--- config.mk ---
export PLATFORM = asap7
export DESIGN_NAME = rr_grant_arbiter
export DESIGN_NICKNAME = d
export VERILOG_FILES = /design/src/rtl/rr_grant_arbiter.sv
export SDC_FILE = /design/constraint.sdc
export NUM_CORES = 1
export LEC_CHECK = 0
export BUFFER_PORTS_ARGS = -buffer_cell BUFx2_ASAP7_75t_R
export CAP_MARGIN = 10
export CORE_MARGIN = 1
export CORE_UTILIZATION = 45
export CORNER = TC
export CTS_BUF_LIST = BUFx4_ASAP7_75t_R BUFx8_ASAP7_75t_R BUFx16f_ASAP7_75t_R
export DETAILED_ROUTE_END_ITERATION = 16
export HOLD_SLACK_MARGIN = 8.0
export PLACE_DENSITY = 0.64
export SLEW_MARGIN = 30
export SYNTH_ARGS = -nofsm -noshare
export SYNTH_HDL_FRONTEND = slang
export SYNTH_SLANG_ARGS = --single-unit
--- constraint.sdc ---
# times in ps, capacitances in fF
create_clock -name clk -period 800 [get_ports clk]
set_input_delay 80 -clock clk [delete_from_list [all_inputs] [get_ports clk]]
set_output_delay 80 -clock clk [all_outputs]
set_load 1 [all_outputs]
--- src/rtl/rr_grant_arbiter.sv ---
// Round-robin arbiter with rotating priority and grant-until-done hold.
// Optional forced release after MAX_HOLD busy cycles when ARB_TIMEOUT_EN is defined.
module rr_grant_arbiter #(
    parameter int N        = 8,
    parameter int IDW      = 3,
    parameter int MAX_HOLD = 15
) (
    input  logic           clk,
    input  logic           areset_n,
    input  logic [N-1:0]   req,
    input  logic           done,
    output logic [N-1:0]   grant,
    output logic [IDW-1:0] grant_id,
    output logic           grant_valid,
    output logic           timeout
);

    if (N < 2 || N > 16) begin : g_bad_n
        $error("rr_grant_arbiter: N must be in 2..16");
    end
    if (IDW != $clog2(N)) begin : g_bad_idw
        $error("rr_grant_arbiter: IDW must equal clog2(N)");
    end
    if (MAX_HOLD < 1 || MAX_HOLD > 255) begin : g_bad_hold
        $error("rr_grant_arbiter: MAX_HOLD must be in 1..255");
    end

    typedef enum logic {
        IDLE,
        BUSY
    } state_t;

    state_t         state;
    state_t         state_nxt;
    logic [IDW-1:0] ptr;
    logic [IDW-1:0] ptr_nxt;
    logic [IDW-1:0] ptr_adv;
    logic [IDW-1:0] scan_start;
    logic           win_found;
    logic [IDW-1:0] win_id;
    logic           normal_rel;
    logic           force_rel;
    logic           release_now;
    logic           load;
    logic [N-1:0]   grant_nxt;
    logic [IDW-1:0] id_nxt;
    logic           valid_nxt;

    assign ptr_adv     = (grant_id == IDW'(N - 1)) ? '0 : grant_id + 1'b1;
    assign normal_rel  = (state == BUSY) && (done || !req[grant_id]);
    assign release_now = normal_rel || force_rel;

    // On release the scan already starts past the owner, so it ends up lowest priority.
    assign scan_start = (state == BUSY) ? ptr_adv : ptr;

    always_comb begin : scan
        logic [IDW:0] idx;
        win_found = 1'b0;
        win_id    = '0;
        idx       = '0;
        for (int i = 0; i < N; i++) begin
            idx = {1'b0, scan_start} + (IDW + 1)'(i);
            if (idx >= (IDW + 1)'(N)) begin
                idx = idx - (IDW + 1)'(N);
            end
            if (!win_found && req[idx[IDW-1:0]]) begin
                win_found = 1'b1;
                win_id    = idx[IDW-1:0];
            end
        end
    end

    always_comb begin
        state_nxt = state;
        ptr_nxt   = ptr;
        grant_nxt = grant;
        id_nxt    = grant_id;
        valid_nxt = grant_valid;
        load      = 1'b0;
        case (state)
            IDLE: begin
                if (win_found) begin
                    load = 1'b1;
                end
            end
            BUSY: begin
                if (release_now) begin
                    ptr_nxt = ptr_adv;
                    if (win_found) begin
                        load = 1'b1;
                    end else begin
                        state_nxt = IDLE;
                        grant_nxt = '0;
                        id_nxt    = '0;
                        valid_nxt = 1'b0;
                    end
                end
            end
            default: begin
                state_nxt = IDLE;
            end
        endcase
        if (load) begin
            state_nxt = BUSY;
            grant_nxt = {{(N-1){1'b0}}, 1'b1} << win_id;
            id_nxt    = win_id;
            valid_nxt = 1'b1;
        end
    end

    always_ff @(posedge clk or negedge areset_n) begin
        if (!areset_n) begin
            state       <= IDLE;
            ptr         <= '0;
            grant       <= '0;
            grant_id    <= '0;
            grant_valid <= 1'b0;
        end else begin
            state       <= state_nxt;
            ptr         <= ptr_nxt;
            grant       <= grant_nxt;
            grant_id    <= id_nxt;
            grant_valid <= valid_nxt;
        end
    end

`ifdef ARB_TIMEOUT_EN
    logic [7:0] hold_cnt;

    // Counter value equals the number of busy cycles already spent by the current grant.
    assign force_rel = (state == BUSY) && !normal_rel && (hold_cnt == 8'(MAX_HOLD - 1));

    always_ff @(posedge clk or negedge areset_n) begin
        if (!areset_n) begin
            hold_cnt <= '0;
            timeout  <= 1'b0;
        end else begin
            timeout <= force_rel;
            if (load || state != BUSY) begin
                hold_cnt <= '0;
            end else begin
                hold_cnt <= hold_cnt + 8'd1;
            end
        end
    end
`else
    assign force_rel = 1'b0;
    assign timeout   = 1'b0;
`endif

endmodule
==> flow_summary.rst, run 1 <==
.. list-table::
   :header-rows: 1

   * - Metric
     - Value
   * - Initial core utilization
     - 0.461
   * - Die extent in y
     - 9.70 µm
   * - Via count of the first global-routing pass
     - about 1900
   * - Total routed wirelength
     - 571 µm
   * - TritonCTS clock tree
     - built
   * - Boundary Pins
     - 24
   * - Estimated wirelength of the detail-placed design
     - around 480 µm
   * - Commonest register cell after synthesis
     - DFFASRHQNx1_ASAP7_75t_R
   * - Transition time at the pin with the least slew margin
     - about 130 ps
   * - Setup TNS Final
     - 0 ps
   * - Quantity of hold-fixing buffers added after cts
     - 0
   * - Net count, final
     - approximately 270
   * - Wire length per cell
     - 1.85 µm
   * - M2 track demand over resource in global routing
     - 0.164
   * - Top fanout value on the critical path
     - 12
   * - Total of flip-flops plus latches after synthesis
     - 16
   * - Length of the first detailed-routing pass in iterations
     - 2
   * - Max-slew violation count
     - 0
   * - Relative slew slack
     - 0.608
   * - Area of the placeable core
     - between 50 and 60 µm²
   * - MaxCap Viol Count
     - 0
   * - Clock H-tree levels
     - 1
   * - Total count of hold-check failures in the final report
     - 0
   * - Total setup violations reported at the end of the flow
     - 0
   * - Post-Syn Area per Cell
     - around 0.12 µm²
   * - Element type at the critical path start
     - flop
   * - Number of rows created at floorplan
     - 28
   * - TritonCTS Buffers
     - 3
   * - Buffer cell driving the clock tree root
     - BUFx4_ASAP7_75t_R
   * - Number of nets with antenna violations after routing
     - 0
   * - Endpoint required time on the critical path
     - approximately 850 ps
   * - Width of the die
     - 9.70 µm
   * - Pin count of the biggest net entering global routing
     - 17
   * - Full die area
     - roughly 94 µm²
   * - Vias per std cell
     - 7.28
   * - DR DRC count
     - 0
   * - M3 routing resource usage after global routing
     - 0.150
   * - Number of buffers on the longest clock path
     - 2
   * - Kind of critical path
     - flop to flop
   * - Total global-route track usage
     - 0.0726
   * - Post CTS Setup Buffer Count
     - 0
   * - Type of element capturing the critical path
     - flop
   * - Clock network latency to the later pin of the worst-skew pair
     - between 50 and 60 ps
   * - Starting DRT DRC Count
     - between 40 and 50
   * - DR vias
     - approximately 2300
   * - Fraction of the cycle the final worst path needs
     - 0.678
   * - Area growth syn-to-layout
     - 11.2%
   * - Port Buffer Count
     - 22
   * - Synthesized instance count
     - 223
   * - CTS clock-pin slew for the worst setup and hold paths
     - approximately 19 ps
   * - Routability-driven placement congestion ratio
     - around 0.52
   * - Global-route wire length before repair
     - a little over 900 µm
   * - Count of synthesis-stage warnings from yosys
     - 1
   * - Count of distinct cell types in the synthesized netlist
     - 38
   * - M4 track demand over resource in global routing
     - 0.0173
   * - Setup skew after layout
     - roughly 2.4 ps
   * - Number of fill cells
     - 362
   * - Synth async-reset ratio
     - 1.00
   * - Post-CTS Resized
     - 0
   * - Unrepaired setup endpoints after global routing
     - false
   * - Data arrival time of the worst path
     - between 500 and 600 ps
   * - Final critical path time including I/O delays and setup
     - roughly 540 ps
   * - Outcome
     - finished, final reports clean
   * - Sequential cell area fraction in the yosys report
     - 0.227
   * - Synth Cell Area
     - roughly 27 µm²
   * - Maximum clock frequency
     - ~1.8 GHz
   * - Most used routing layer in global routing
     - M2
   * - Number of sinks driven by the clock tree
     - 16
   * - Total overflow reported by the global router
     - 0
   * - Ant. Diodes
     - 0
   * - Share of cells above drive strength 1
     - 0.352
   * - Min-delay worst type
     - input pin to asynchronous set/reset pin
cell usage in the layout, fill, tap and decap left out, drive strengths merged, types with 5 or more instances in the layout:
cell type | synthesis | layout
NOR2 | 9 | 9
AOI21 | 6 | 6
OA211 | 18 | 18
NAND2 | 12 | 12
XNOR2 | 5 | 5
OAI21 | 5 | 5
BUF | 11 | 26
AO32 | 11 | 11
TIEHI | 1 | 16
OR2 | 5 | 5
AO21 | 18 | 18
OR3 | 17 | 17
AND3 | 17 | 17
DFFASRHQN | 16 | 16
OA21 | 10 | 10
INV | 22 | 22
AND2 | 15 | 15
OR4 | 6 | 6
final timing paths:
kind	start	depth (start not counted)	slack [ps]	to
min reg2reg	grant_valid	1	58	grant_valid
max in group asynchronous	areset_n	1	747	grant[2]
max reg2reg	state	10	257	grant[6]
min in group clk	grant_valid	1	58	grant_valid
max	state	10	257	grant[6]
min	areset_n	1	33	ptr[0]
critical path, stage by stage (launching register included):
cell and delay, ps:
DFFASRHQNx1_ASAP7_75t_R 105, INVx2_ASAP7_75t_R 42, NAND2x1_ASAP7_75t_R 55, NAND2x1_ASAP7_75t_R 33
AO21x2_ASAP7_75t_R 43, OA211x2_ASAP7_75t_R 41, OR4x2_ASAP7_75t_R 54, OR4x1_ASAP7_75t_R 45
OA211x2_ASAP7_75t_R 42, AO32x1_ASAP7_75t_R 39, AO32x1_ASAP7_75t_R 35
cell families after synthesis:
group | Yosys count | synth area share
AOI/OAI and AO/OA | 78 | 0.338
and+or+nand+nor | 89 | 0.312
xor gates and xnor gates | 5 | 0.0311
DFF | 16 | 0.227
buffers and inverters | 33 | 0.0885
other | 2 | 0.00328
cell type report:
class	count	area (µm²)	area share
Inverter	22	0.977	0.0329
Multi-Input combinational cell	172	18.2	0.612
Timing Repair Buffer	22	1.60	0.0540
Tie cell	17	0.744	0.0250
Clock buffer	4	0.481	0.0162
Sequential cell	16	6.07	0.204
Tap cell	56	1.63	0.0550
synthesized netlist by cell type, types with 2 or more instances:
cell	count	area share
BUFx8_ASAP7_75t_R	4	0.026
OR2x2_ASAP7_75t_R	5	0.016
BUFx6f_ASAP7_75t_R	2	0.011
AOI22x1_ASAP7_75t_R	3	0.016
AND4x1_ASAP7_75t_R	2	0.0076
BUFx2_ASAP7_75t_R	3	0.0082
OR4x2_ASAP7_75t_R	4	0.017
OA21x2_ASAP7_75t_R	10	0.038
AOI21x1_ASAP7_75t_R	6	0.026
OAI21x1_ASAP7_75t_R	5	0.022
NAND2x1_ASAP7_75t_R	12	0.039
NOR2x1_ASAP7_75t_R	9	0.029
AND2x2_ASAP7_75t_R	15	0.049
DFFASRHQNx1_ASAP7_75t_R	16	0.23
BUFx3_ASAP7_75t_R	2	0.0066
AO21x2_ASAP7_75t_R	2	0.0076
XNOR2x2_ASAP7_75t_R	3	0.018
OA211x2_ASAP7_75t_R	18	0.079
AND3x1_ASAP7_75t_R	17	0.056
XNOR2x1_ASAP7_75t_R	2	0.013
OR4x1_ASAP7_75t_R	2	0.0076
AO21x1_ASAP7_75t_R	16	0.052
OR3x1_ASAP7_75t_R	17	0.056
AO221x1_ASAP7_75t_R	2	0.011
INVx1_ASAP7_75t_R	21	0.034
NOR3x1_ASAP7_75t_R	3	0.018
AO32x1_ASAP7_75t_R	11	0.048
metal layers:
| metal | vias to the layer above | wire (µm) |
|---|---|---|
| M7 | - | 0 |
| M6 | 0 | 0 |
| M5 | 0 | 11 |
| M4 | 13 | 47 |
| M3 | 133 | 294 |
| M2 | 1242 | 217 |
| M1 | 862 | - |
sequential cells by signal, summed over array words and instances (netlist names):
register	flops
grant_id	3
state	1
grant_valid	1
grant	8
ptr	3
through the flow:
step	cell area [µm²]	hold slack, ps	setup slack (ps)	util	instances
6_report	29.7	32.8	257	0.512	309
5_1_grt	29.7	33.4	244	0.512	309
4_1_cts	29.7	33.3	261	0.512	309
3_5_place_dp	29.2	59.0	264	0.504	305
3_3_place_gp	29.2	60.1	271	0.504	305
2_1_floorplan	27.4	54.8	342	-	238
Power of run 1 is left out: the tool's default activity adds up to more than one toggle a clock period on the data nets, which glitch-free logic cannot reach.
==> run 2: changes to the inputs <==
==> constraint.sdc (replaced) <==
# times in ps, capacitances in fF
create_clock -name clk -period 566 [get_ports clk]
set_input_delay 56.6 -clock clk [delete_from_list [all_inputs] [get_ports clk]]
set_output_delay 56.6 -clock clk [all_outputs]
set_load 1 [all_outputs]
==> run 2 against run 1 <==
  * Final cell count rose by 0.65%
  * Sequential share of layout area is 0.12 points lower
  * Maximum frequency grew 7.5%
  * Setup slack worse by 200 ps
  * Highest routed layer unchanged
==> flow_summary.rst, run 2 (synthesis gave the netlist of run 1 again) <==
.. list-table::
   :header-rows: 1

   * - Metric
     - Value
   * - Storage cell area
     - 6.07 µm² (unchanged)
   * - MaxCap Viol Count
     - 0 (unchanged)
   * - CTS clock-pin slew for the worst setup and hold paths
     - 20 ps (was 19 ps)
   * - Port Buffer Count
     - 22 (unchanged)
   * - Post-CTS Resized
     - 0 (unchanged)
   * - Number of rows created at floorplan
     - 28 (unchanged)
   * - Length of the first detailed-routing pass in iterations
     - 2 (unchanged)
   * - Total overflow reported by the global router
     - 0 (unchanged)
   * - DR vias
     - 2195 (was 2250)
   * - Clock H-tree levels
     - 1 (unchanged)
   * - Final critical path time including I/O delays and setup
     - 505 ps (was 543 ps)
   * - Fraction of the cycle the final worst path needs
     - 0.892 (was 0.678)
   * - Total global-route track usage
     - 0.0701 (was 0.0726)
   * - Quantity of hold-fixing buffers added after cts
     - 0 (unchanged)
   * - Width of the die
     - 9.70 µm (unchanged)
   * - Vias per std cell
     - 7.06 (was 7.28)
   * - Total setup violations reported at the end of the flow
     - 0 (unchanged)
   * - Post CTS Setup Buffer Count
     - 0 (unchanged)
   * - Setup skew after layout
     - 2.56 ps (was 2.39 ps)
   * - Clock network latency to the later pin of the worst-skew pair
     - 50 ps (about the same)
   * - Maximum clock frequency
     - 1.98 GHz (was 1.84 GHz)
   * - Initial core utilization
     - 0.461 (unchanged)
   * - Outcome
     - finished, final reports clean (unchanged)
   * - Multi-input gate area
     - 18.2 µm² (unchanged)
   * - Data arrival time of the worst path
     - 550 ps (was 589 ps)
   * - TritonCTS Buffers
     - 3 (unchanged)
   * - Most used routing layer in global routing
     - M2 (unchanged)
   * - Wire length per cell
     - 1.77 µm (was 1.85 µm)
   * - M2 track demand over resource in global routing
     - 0.156 (was 0.164)
   * - Top fanout value on the critical path
     - 14 (was 12)
   * - Setup TNS Final
     - 0 ps (unchanged)
   * - DR DRC count
     - 0 (unchanged)
   * - Buffer cell driving the clock tree root
     - BUFx4_ASAP7_75t_R (unchanged)
   * - Area growth syn-to-layout
     - 11.9% (was 11.2%)
   * - Full die area
     - 94.1 µm² (unchanged)
   * - Pin count of the biggest net entering global routing
     - 17 (unchanged)
   * - Top Registers
     - grant x8, grant_id x3, ptr x3 (unchanged)
   * - Estimated wirelength of the detail-placed design
     - 463 µm (was 476 µm)
   * - TritonCTS clock tree
     - built (unchanged)
   * - Type of element capturing the critical path
     - flop (unchanged)
   * - Total routed wirelength
     - 549 µm (was 571 µm)
   * - Number of flip-flops under the largest register name
     - 8 (unchanged)
   * - Number of buffers on the longest clock path
     - 2 (unchanged)
   * - Transition time at the pin with the least slew margin
     - 99.5 ps (was 126 ps)
   * - Relative slew slack
     - 0.689 (was 0.608)
   * - Kind of critical path
     - flop to flop (unchanged)
   * - Die extent in y
     - 9.70 µm (unchanged)
   * - Min-delay worst type
     - input pin to asynchronous set/reset pin (unchanged)
   * - M4 track demand over resource in global routing
     - 0.0160 (was 0.0173)
   * - Share of cells above drive strength 1
     - 0.357 (was 0.352)
   * - Boundary Pins
     - 24 (unchanged)
   * - Max-slew violation count
     - 0 (unchanged)
   * - Area of the placeable core
     - 58.0 µm² (unchanged)
   * - Total count of hold-check failures in the final report
     - 0 (unchanged)
   * - Number of sinks driven by the clock tree
     - 16 (unchanged)
   * - Most frequent cells in the layout
     - 22 x BUFx2_ASAP7_75t_R, 21 x INVx1_ASAP7_75t_R, 18 x OA211x2_ASAP7_75t_R (unchanged)
   * - Number of nets with antenna violations after routing
     - 0 (unchanged)
   * - Unrepaired setup endpoints after global routing
     - false (unchanged)
   * - Global-route wire length before repair
     - 889 µm (was 906 µm)
   * - Endpoint required time on the critical path
     - 611 ps (was 846 ps)
   * - Number of fill cells
     - 360 (was 362)
   * - Via count of the first global-routing pass
     - 1967 (was 1935)
   * - Routability-driven placement congestion ratio
     - 0.520 (was 0.516)
   * - Reg with most FFs
     - grant (unchanged)
   * - Starting DRT DRC Count
     - 51 (was 47)
   * - Most common cell after layout, fill and taps aside
     - BUFx2_ASAP7_75t_R (unchanged)
   * - Element type at the critical path start
     - flop (unchanged)
   * - Ant. Diodes
     - 0 (unchanged)
   * - Net count, final
     - 267 (was 265)
   * - M3 routing resource usage after global routing
     - 0.148 (was 0.150)
## run 2: area by class of cell
type	count	area share
Tie cell	17	0.0249
Sequential cell	16	0.203
Tap cell	56	0.0547
Timing Repair Buffer	24	0.0596
Multi-Input combinational cell	172	0.609
Inverter	22	0.0327
Clock buffer	4	0.0161
## run 2: per-stage QoR
step / std cells / setup slack [ps] / cell area [µm²] / hold WS (ps) / utilization
final: 311 / 61.2 / 29.9 / 8.81 / 0.515
after global routing: 311 / 51.1 / 29.9 / 10.1 / 0.515
after floorplan: 238 / 108 / 27.4 / 35.4 / -
after global placement: 307 / 65.4 / 29.4 / 57.1 / 0.507
after CTS: 311 / 62.7 / 29.9 / 9.34 / 0.515
after detailed placement: 307 / 62.5 / 29.4 / 57.5 / 0.507
## run 2: worst paths after layout
path | startpoint | end | slack (ps) | cells after the start
max | grant_id[0] | grant[6] | 61 | 10
max reg2reg | grant_id[0] | grant[6] | 61 | 10
min in group clk | grant_valid | grant_valid | 57 | 1
max in group asynchronous | areset_n | grant[4] | 536 | 1
min | areset_n | ptr[0] | 9 | 1
min reg2reg | grant_valid | grant_valid | 57 | 1
## run 2: layer usage
layer | routed length [µm] | vias to the layer above
M1 | - | 866
M2 | 215 | 1213
M3 | 281 | 104
M4 | 39 | 12
M5 | 12 | 0
M6 | 0 | 0
M7 | 0 | -
## run 2: critical path, stage by stage, from the launching register on
cell and delay, ps:
DFFASRHQNx1_ASAP7_75t_R 88, XNOR2x1_ASAP7_75t_R 37, AO21x2_ASAP7_75t_R 47, AO21x1_ASAP7_75t_R 34
XNOR2x1_ASAP7_75t_R 27, OA211x2_ASAP7_75t_R 49, OR4x2_ASAP7_75t_R 56, OR4x1_ASAP7_75t_R 45
OA211x2_ASAP7_75t_R 41, AO32x1_ASAP7_75t_R 39, AO32x1_ASAP7_75t_R 34
Power of run 2 is left out for the same reason.
==> run 3: changes to the inputs <==
--- a/config.mk
+++ b/config.mk
@@ -5,6 +5,7 @@
 export SDC_FILE = /design/constraint.sdc
 export NUM_CORES = 1
 export LEC_CHECK = 0
+export ABC_AREA = 1
 export BUFFER_PORTS_ARGS = -buffer_cell BUFx2_ASAP7_75t_R
 export CAP_MARGIN = 10
 export CORE_MARGIN = 1
@@ -13,7 +14,7 @@
 export CTS_BUF_LIST = BUFx4_ASAP7_75t_R BUFx8_ASAP7_75t_R BUFx16f_ASAP7_75t_R
 export DETAILED_ROUTE_END_ITERATION = 16
 export HOLD_SLACK_MARGIN = 8.0
-export PLACE_DENSITY = 0.64
+export PLACE_DENSITY = 0.63
 export SLEW_MARGIN = 30
 export SYNTH_ARGS = -nofsm -noshare
 export SYNTH_HDL_FRONTEND = slang
==> run 3 against run 2 <==
  * First-iteration DRC count decreased by 78%
  * Global-route usage down 0.46 points
  * Final cell count increased by 14%
  * Hold slack improved by 0.29 ps
  * Clock skew up 0.15 ps
  * Setup slack better by 2.5 ps
  * Highest routed layer unchanged
  * Register-to-register slack improved by 2 ps
  * Critical endpoint is now grant[0]
  * Die area increased by 9.2%
==> flow_summary.rst, run 3 <==
.. list-table::
   :header-rows: 1

   * - Metric
     - Value
   * - Clock H-tree levels
     - 1 (unchanged)
   * - Full die area
     - 103 µm² (was 94.1 µm²)
   * - Final critical path time including I/O delays and setup
     - 502 ps (was 505 ps)
   * - Routability-driven placement congestion ratio
     - 0.546 (was 0.520)
   * - Synthesized instance count
     - 259 (was 223)
   * - Top Registers
     - grant x8, grant_id x3, ptr x3 (unchanged)
   * - Total setup violations reported at the end of the flow
     - 0 (unchanged)
   * - Number of nets with antenna violations after routing
     - 0 (unchanged)
   * - Wire length per cell
     - 1.45 µm (was 1.77 µm)
   * - Maximum clock frequency
     - 1.99 GHz (was 1.98 GHz)
   * - Kind of critical path
     - flop to flop (unchanged)
   * - Die extent in y
     - 10.1 µm (was 9.70 µm)
   * - Reg with most FFs
     - grant (unchanged)
   * - Area share of the largest cell type after synthesis
     - 0.203 (was 0.227)
   * - Number of flip-flops under the largest register name
     - 8 (unchanged)
   * - Number of buffers on the longest clock path
     - 2 (unchanged)
   * - Buffer cell driving the clock tree root
     - BUFx4_ASAP7_75t_R (unchanged)
   * - Startpoint of the worst-slack reg-to-reg timing path
     - grant_id[0] (unchanged)
   * - Reg-to-reg setup timing slack
     - 64 ps (was 61 ps)
   * - Estimated wirelength of the detail-placed design
     - 456 µm (was 463 µm)
   * - Total of flip-flops plus latches after synthesis
     - 16 (unchanged)
   * - Pin count of the biggest net entering global routing
     - 17 (unchanged)
   * - Width of the die
     - 10.1 µm (was 9.70 µm)
   * - Outcome
     - finished, final reports clean (unchanged)
   * - Global-route wire length before repair
     - 876 µm (was 889 µm)
   * - Element type at the critical path start
     - flop (unchanged)
   * - Type of element capturing the critical path
     - flop (unchanged)
   * - Master of the slowest instance on the critical path
     - DFFASRHQNx1_ASAP7_75t_R (unchanged)
   * - Synth async-reset ratio
     - 1.00 (unchanged)
   * - Largest incremental delay on the critical path
     - 76 ps (was 88 ps)
   * - Initial core utilization
     - 0.470 (was 0.461)
   * - Total count of hold-check failures in the final report
     - 0 (unchanged)
   * - Top fanout value on the critical path
     - 12 (was 14)
   * - Clock network latency to the later pin of the worst-skew pair
     - 50 ps (about the same)
   * - Fraction of the cycle the final worst path needs
     - 0.888 (was 0.892)
   * - Net count, final
     - 308 (was 267)
   * - CTS clock-pin slew for the worst setup and hold paths
     - 20 ps (about the same)
   * - Most common cell after layout, fill and taps aside
     - NAND2x1_ASAP7_75t_R (was BUFx2_ASAP7_75t_R)
   * - Relative slew slack
     - 0.671 (was 0.689)
   * - Most numerous cell in the Yosys netlist
     - NAND2x1_ASAP7_75t_R (was INVx1_ASAP7_75t_R)
   * - Commonest register cell after synthesis
     - DFFASRHQNx1_ASAP7_75t_R (unchanged)
   * - Total global-route track usage
     - 0.0655 (was 0.0701)
   * - Number of fill cells
     - 365 (was 360)
   * - TritonCTS clock tree
     - built (unchanged)
   * - R2R Path End
     - grant[0] (was grant[6])
   * - Setup TNS Final
     - 0 ps (unchanged)
   * - Port Buffer Count
     - 22 (unchanged)
   * - Number of sinks driven by the clock tree
     - 16 (unchanged)
   * - Area of the placeable core
     - 63.4 µm² (was 58.0 µm²)
   * - Path depth of the worst reg2reg path
     - 15 (was 10)
   * - Cell repeated most along the worst path
     - NAND2x2_ASAP7_75t_R
   * - Max-slew violation count
     - 0 (unchanged)
   * - Share of cells above drive strength 1
     - 0.240 (was 0.357)
   * - Commonest cells post-synth
     - 52 x NAND2x1_ASAP7_75t_R, 41 x INVx1_ASAP7_75t_R, 27 x OAI21x1_ASAP7_75t_R (was 21 x INVx1_ASAP7_75t_R, 18 x OA211x2_ASAP7_75t_R, 17 x AND3x1_ASAP7_75t_R, 17 x OR3x1_ASAP7_75t_R)
   * - Min-delay worst type
     - input pin to asynchronous set/reset pin (unchanged)
   * - DR DRC count
     - 0 (unchanged)
   * - Quantity of hold-fixing buffers added after cts
     - 0 (unchanged)
   * - Setup skew after layout
     - 2.71 ps (was 2.56 ps)
   * - Cell accounting for the most synthesized area
     - DFFASRHQNx1_ASAP7_75t_R (unchanged)
   * - Via count of the first global-routing pass
     - 1979 (was 1967)
   * - Storage cell area
     - 6.07 µm² (unchanged)
   * - Transition time at the pin with the least slew margin
     - 105 ps (was 99.5 ps)
   * - Vias per std cell
     - 5.97 (was 7.06)
   * - Most frequent cells in the layout
     - 52 x NAND2x1_ASAP7_75t_R, 41 x INVx1_ASAP7_75t_R, 27 x OAI21x1_ASAP7_75t_R (was 22 x BUFx2_ASAP7_75t_R, 21 x INVx1_ASAP7_75t_R, 18 x OA211x2_ASAP7_75t_R)
   * - Starting DRT DRC Count
     - 11 (was 51)
   * - Count of distinct cell types in the synthesized netlist
     - 34 (was 38)
   * - Synth top area cells
     - DFFASRHQNx1_ASAP7_75t_R 20%, NAND2x1_ASAP7_75t_R 15%, OAI21x1_ASAP7_75t_R 11% (was DFFASRHQNx1_ASAP7_75t_R 23%, OA211x2_ASAP7_75t_R 7.9%, AND3x1_ASAP7_75t_R 5.6%)
   * - Data arrival time of the worst path
     - 548 ps (was 550 ps)
   * - Post-Syn Area per Cell
     - 0.115 µm² (was 0.120 µm²)
   * - Unrepaired setup endpoints after global routing
     - false (unchanged)
   * - Post-CTS Resized
     - 0 (unchanged)
   * - Post CTS Setup Buffer Count
     - 0 (unchanged)
   * - MaxCap Viol Count
     - 0 (unchanged)
   * - DR vias
     - 2112 (was 2195)
   * - Endpoint required time on the critical path
     - 612 ps (was 611 ps)
   * - Multi-input gate area
     - 20.6 µm² (was 18.2 µm²)
   * - Total overflow reported by the global router
     - 0 (unchanged)
   * - TritonCTS Buffers
     - 3 (unchanged)
   * - Synth Cell Area
     - 29.8 µm² (was 26.7 µm²)
   * - Ordered cell list for the critical path
     - BUFx3 -> NOR2x1 -> NOR2x2 -> XOR2x2 -> NOR2x1 -> OAI21x1 -> NAND2x2 -> NAND3x2 -> NOR3x2 -> NAND2x2 -> OAI22x1 -> NAND2x2 -> INVx6 -> NAND2x1 -> OAI21x1 (was XNOR2x1 -> AO21x2 -> AO21x1 -> XNOR2x1 -> OA211x2 -> OR4x2 -> OR4x1 -> OA211x2 -> AO32x1 -> AO32x1)
   * - Area growth syn-to-layout
     - 12.8% (was 11.9%)
   * - Ant. Diodes
     - 0 (unchanged)
   * - Boundary Pins
     - 24 (unchanged)
   * - Sequential cell area fraction in the yosys report
     - 0.203 (was 0.227)
   * - Length of the first detailed-routing pass in iterations
     - 2 (unchanged)
   * - Number of rows created at floorplan
     - 29 (was 28)
   * - Total routed wirelength
     - 514 µm (was 549 µm)
   * - Count of synthesis-stage warnings from yosys
     - 1 (unchanged)
-- run 3: worst max-delay path by stage --
stage | depth (start not counted) | start | end | slack, ps
CTS | 15 | grant_id[0] | grant[0] | 64
finish | 15 | grant_id[0] | grant[0] | 64
detailed placement | 14 | grant_id[0] | grant[3] | 62
global route | 15 | grant_id[0] | grant[0] | 45
global placement | 14 | grant_id[0] | grant[3] | 62
floorplan | 14 | state | grant[6] | 123
-- run 3: area by class of cell --
| cell class | instances | area share |
|---|---|---|
| multi-input cells | 188 | 0.612 |
| flip-flops and latches | 16 | 0.180 |
| inverters | 45 | 0.0629 |
| repair buffers | 26 | 0.0581 |
| well taps | 58 | 0.0503 |
| tie cells | 17 | 0.0221 |
| clock buffers | 4 | 0.0143 |
-- run 3: through the flow --
step	hold WS (ps)	std cells	utilization	instance area [µm²]	setup WS, ps
floorplan	35.4	274	-	30.5	123
global placement	66.3	350	0.523	33.1	62.3
detailed placement	67.2	350	0.523	33.1	62.3
CTS	10.0	354	0.530	33.6	63.8
global route	10.2	354	0.530	33.6	44.8
finish	9.10	354	0.530	33.6	63.7
-- run 3: layer usage --
layer	track usage	wire length [µm]
M2	0.151	210
M3	0.137	259
M4	0.0154	36
M5	0.0106	7
M6	0	0
M7	0	0
-- run 3: cells by family after synthesis --
| family | Yosys count | share of synthesized area |
|---|---|---|
| xor gates and xnor gates | 11 | 0.0601 |
| AOI/OAI and AO/OA | 71 | 0.268 |
| and+or+nand+nor | 106 | 0.362 |
| buffers and inverters | 53 | 0.104 |
| DFF | 16 | 0.203 |
| other | 2 | 0.00293 |
-- run 3: critical path, delay by kind of cell, from the launching register on --
| kind | cells | cell delay, ps |
|---|---|---|
| flip-flops | 1 | 76 |
| AO/OA/AOI/OAI | 3 | 64 |
| XOR/XNOR | 1 | 72 |
| AND/OR/NAND/NOR | 9 | 224 |
| buffers and inverters | 2 | 55 |
Power of run 3 is left out for the same reason.
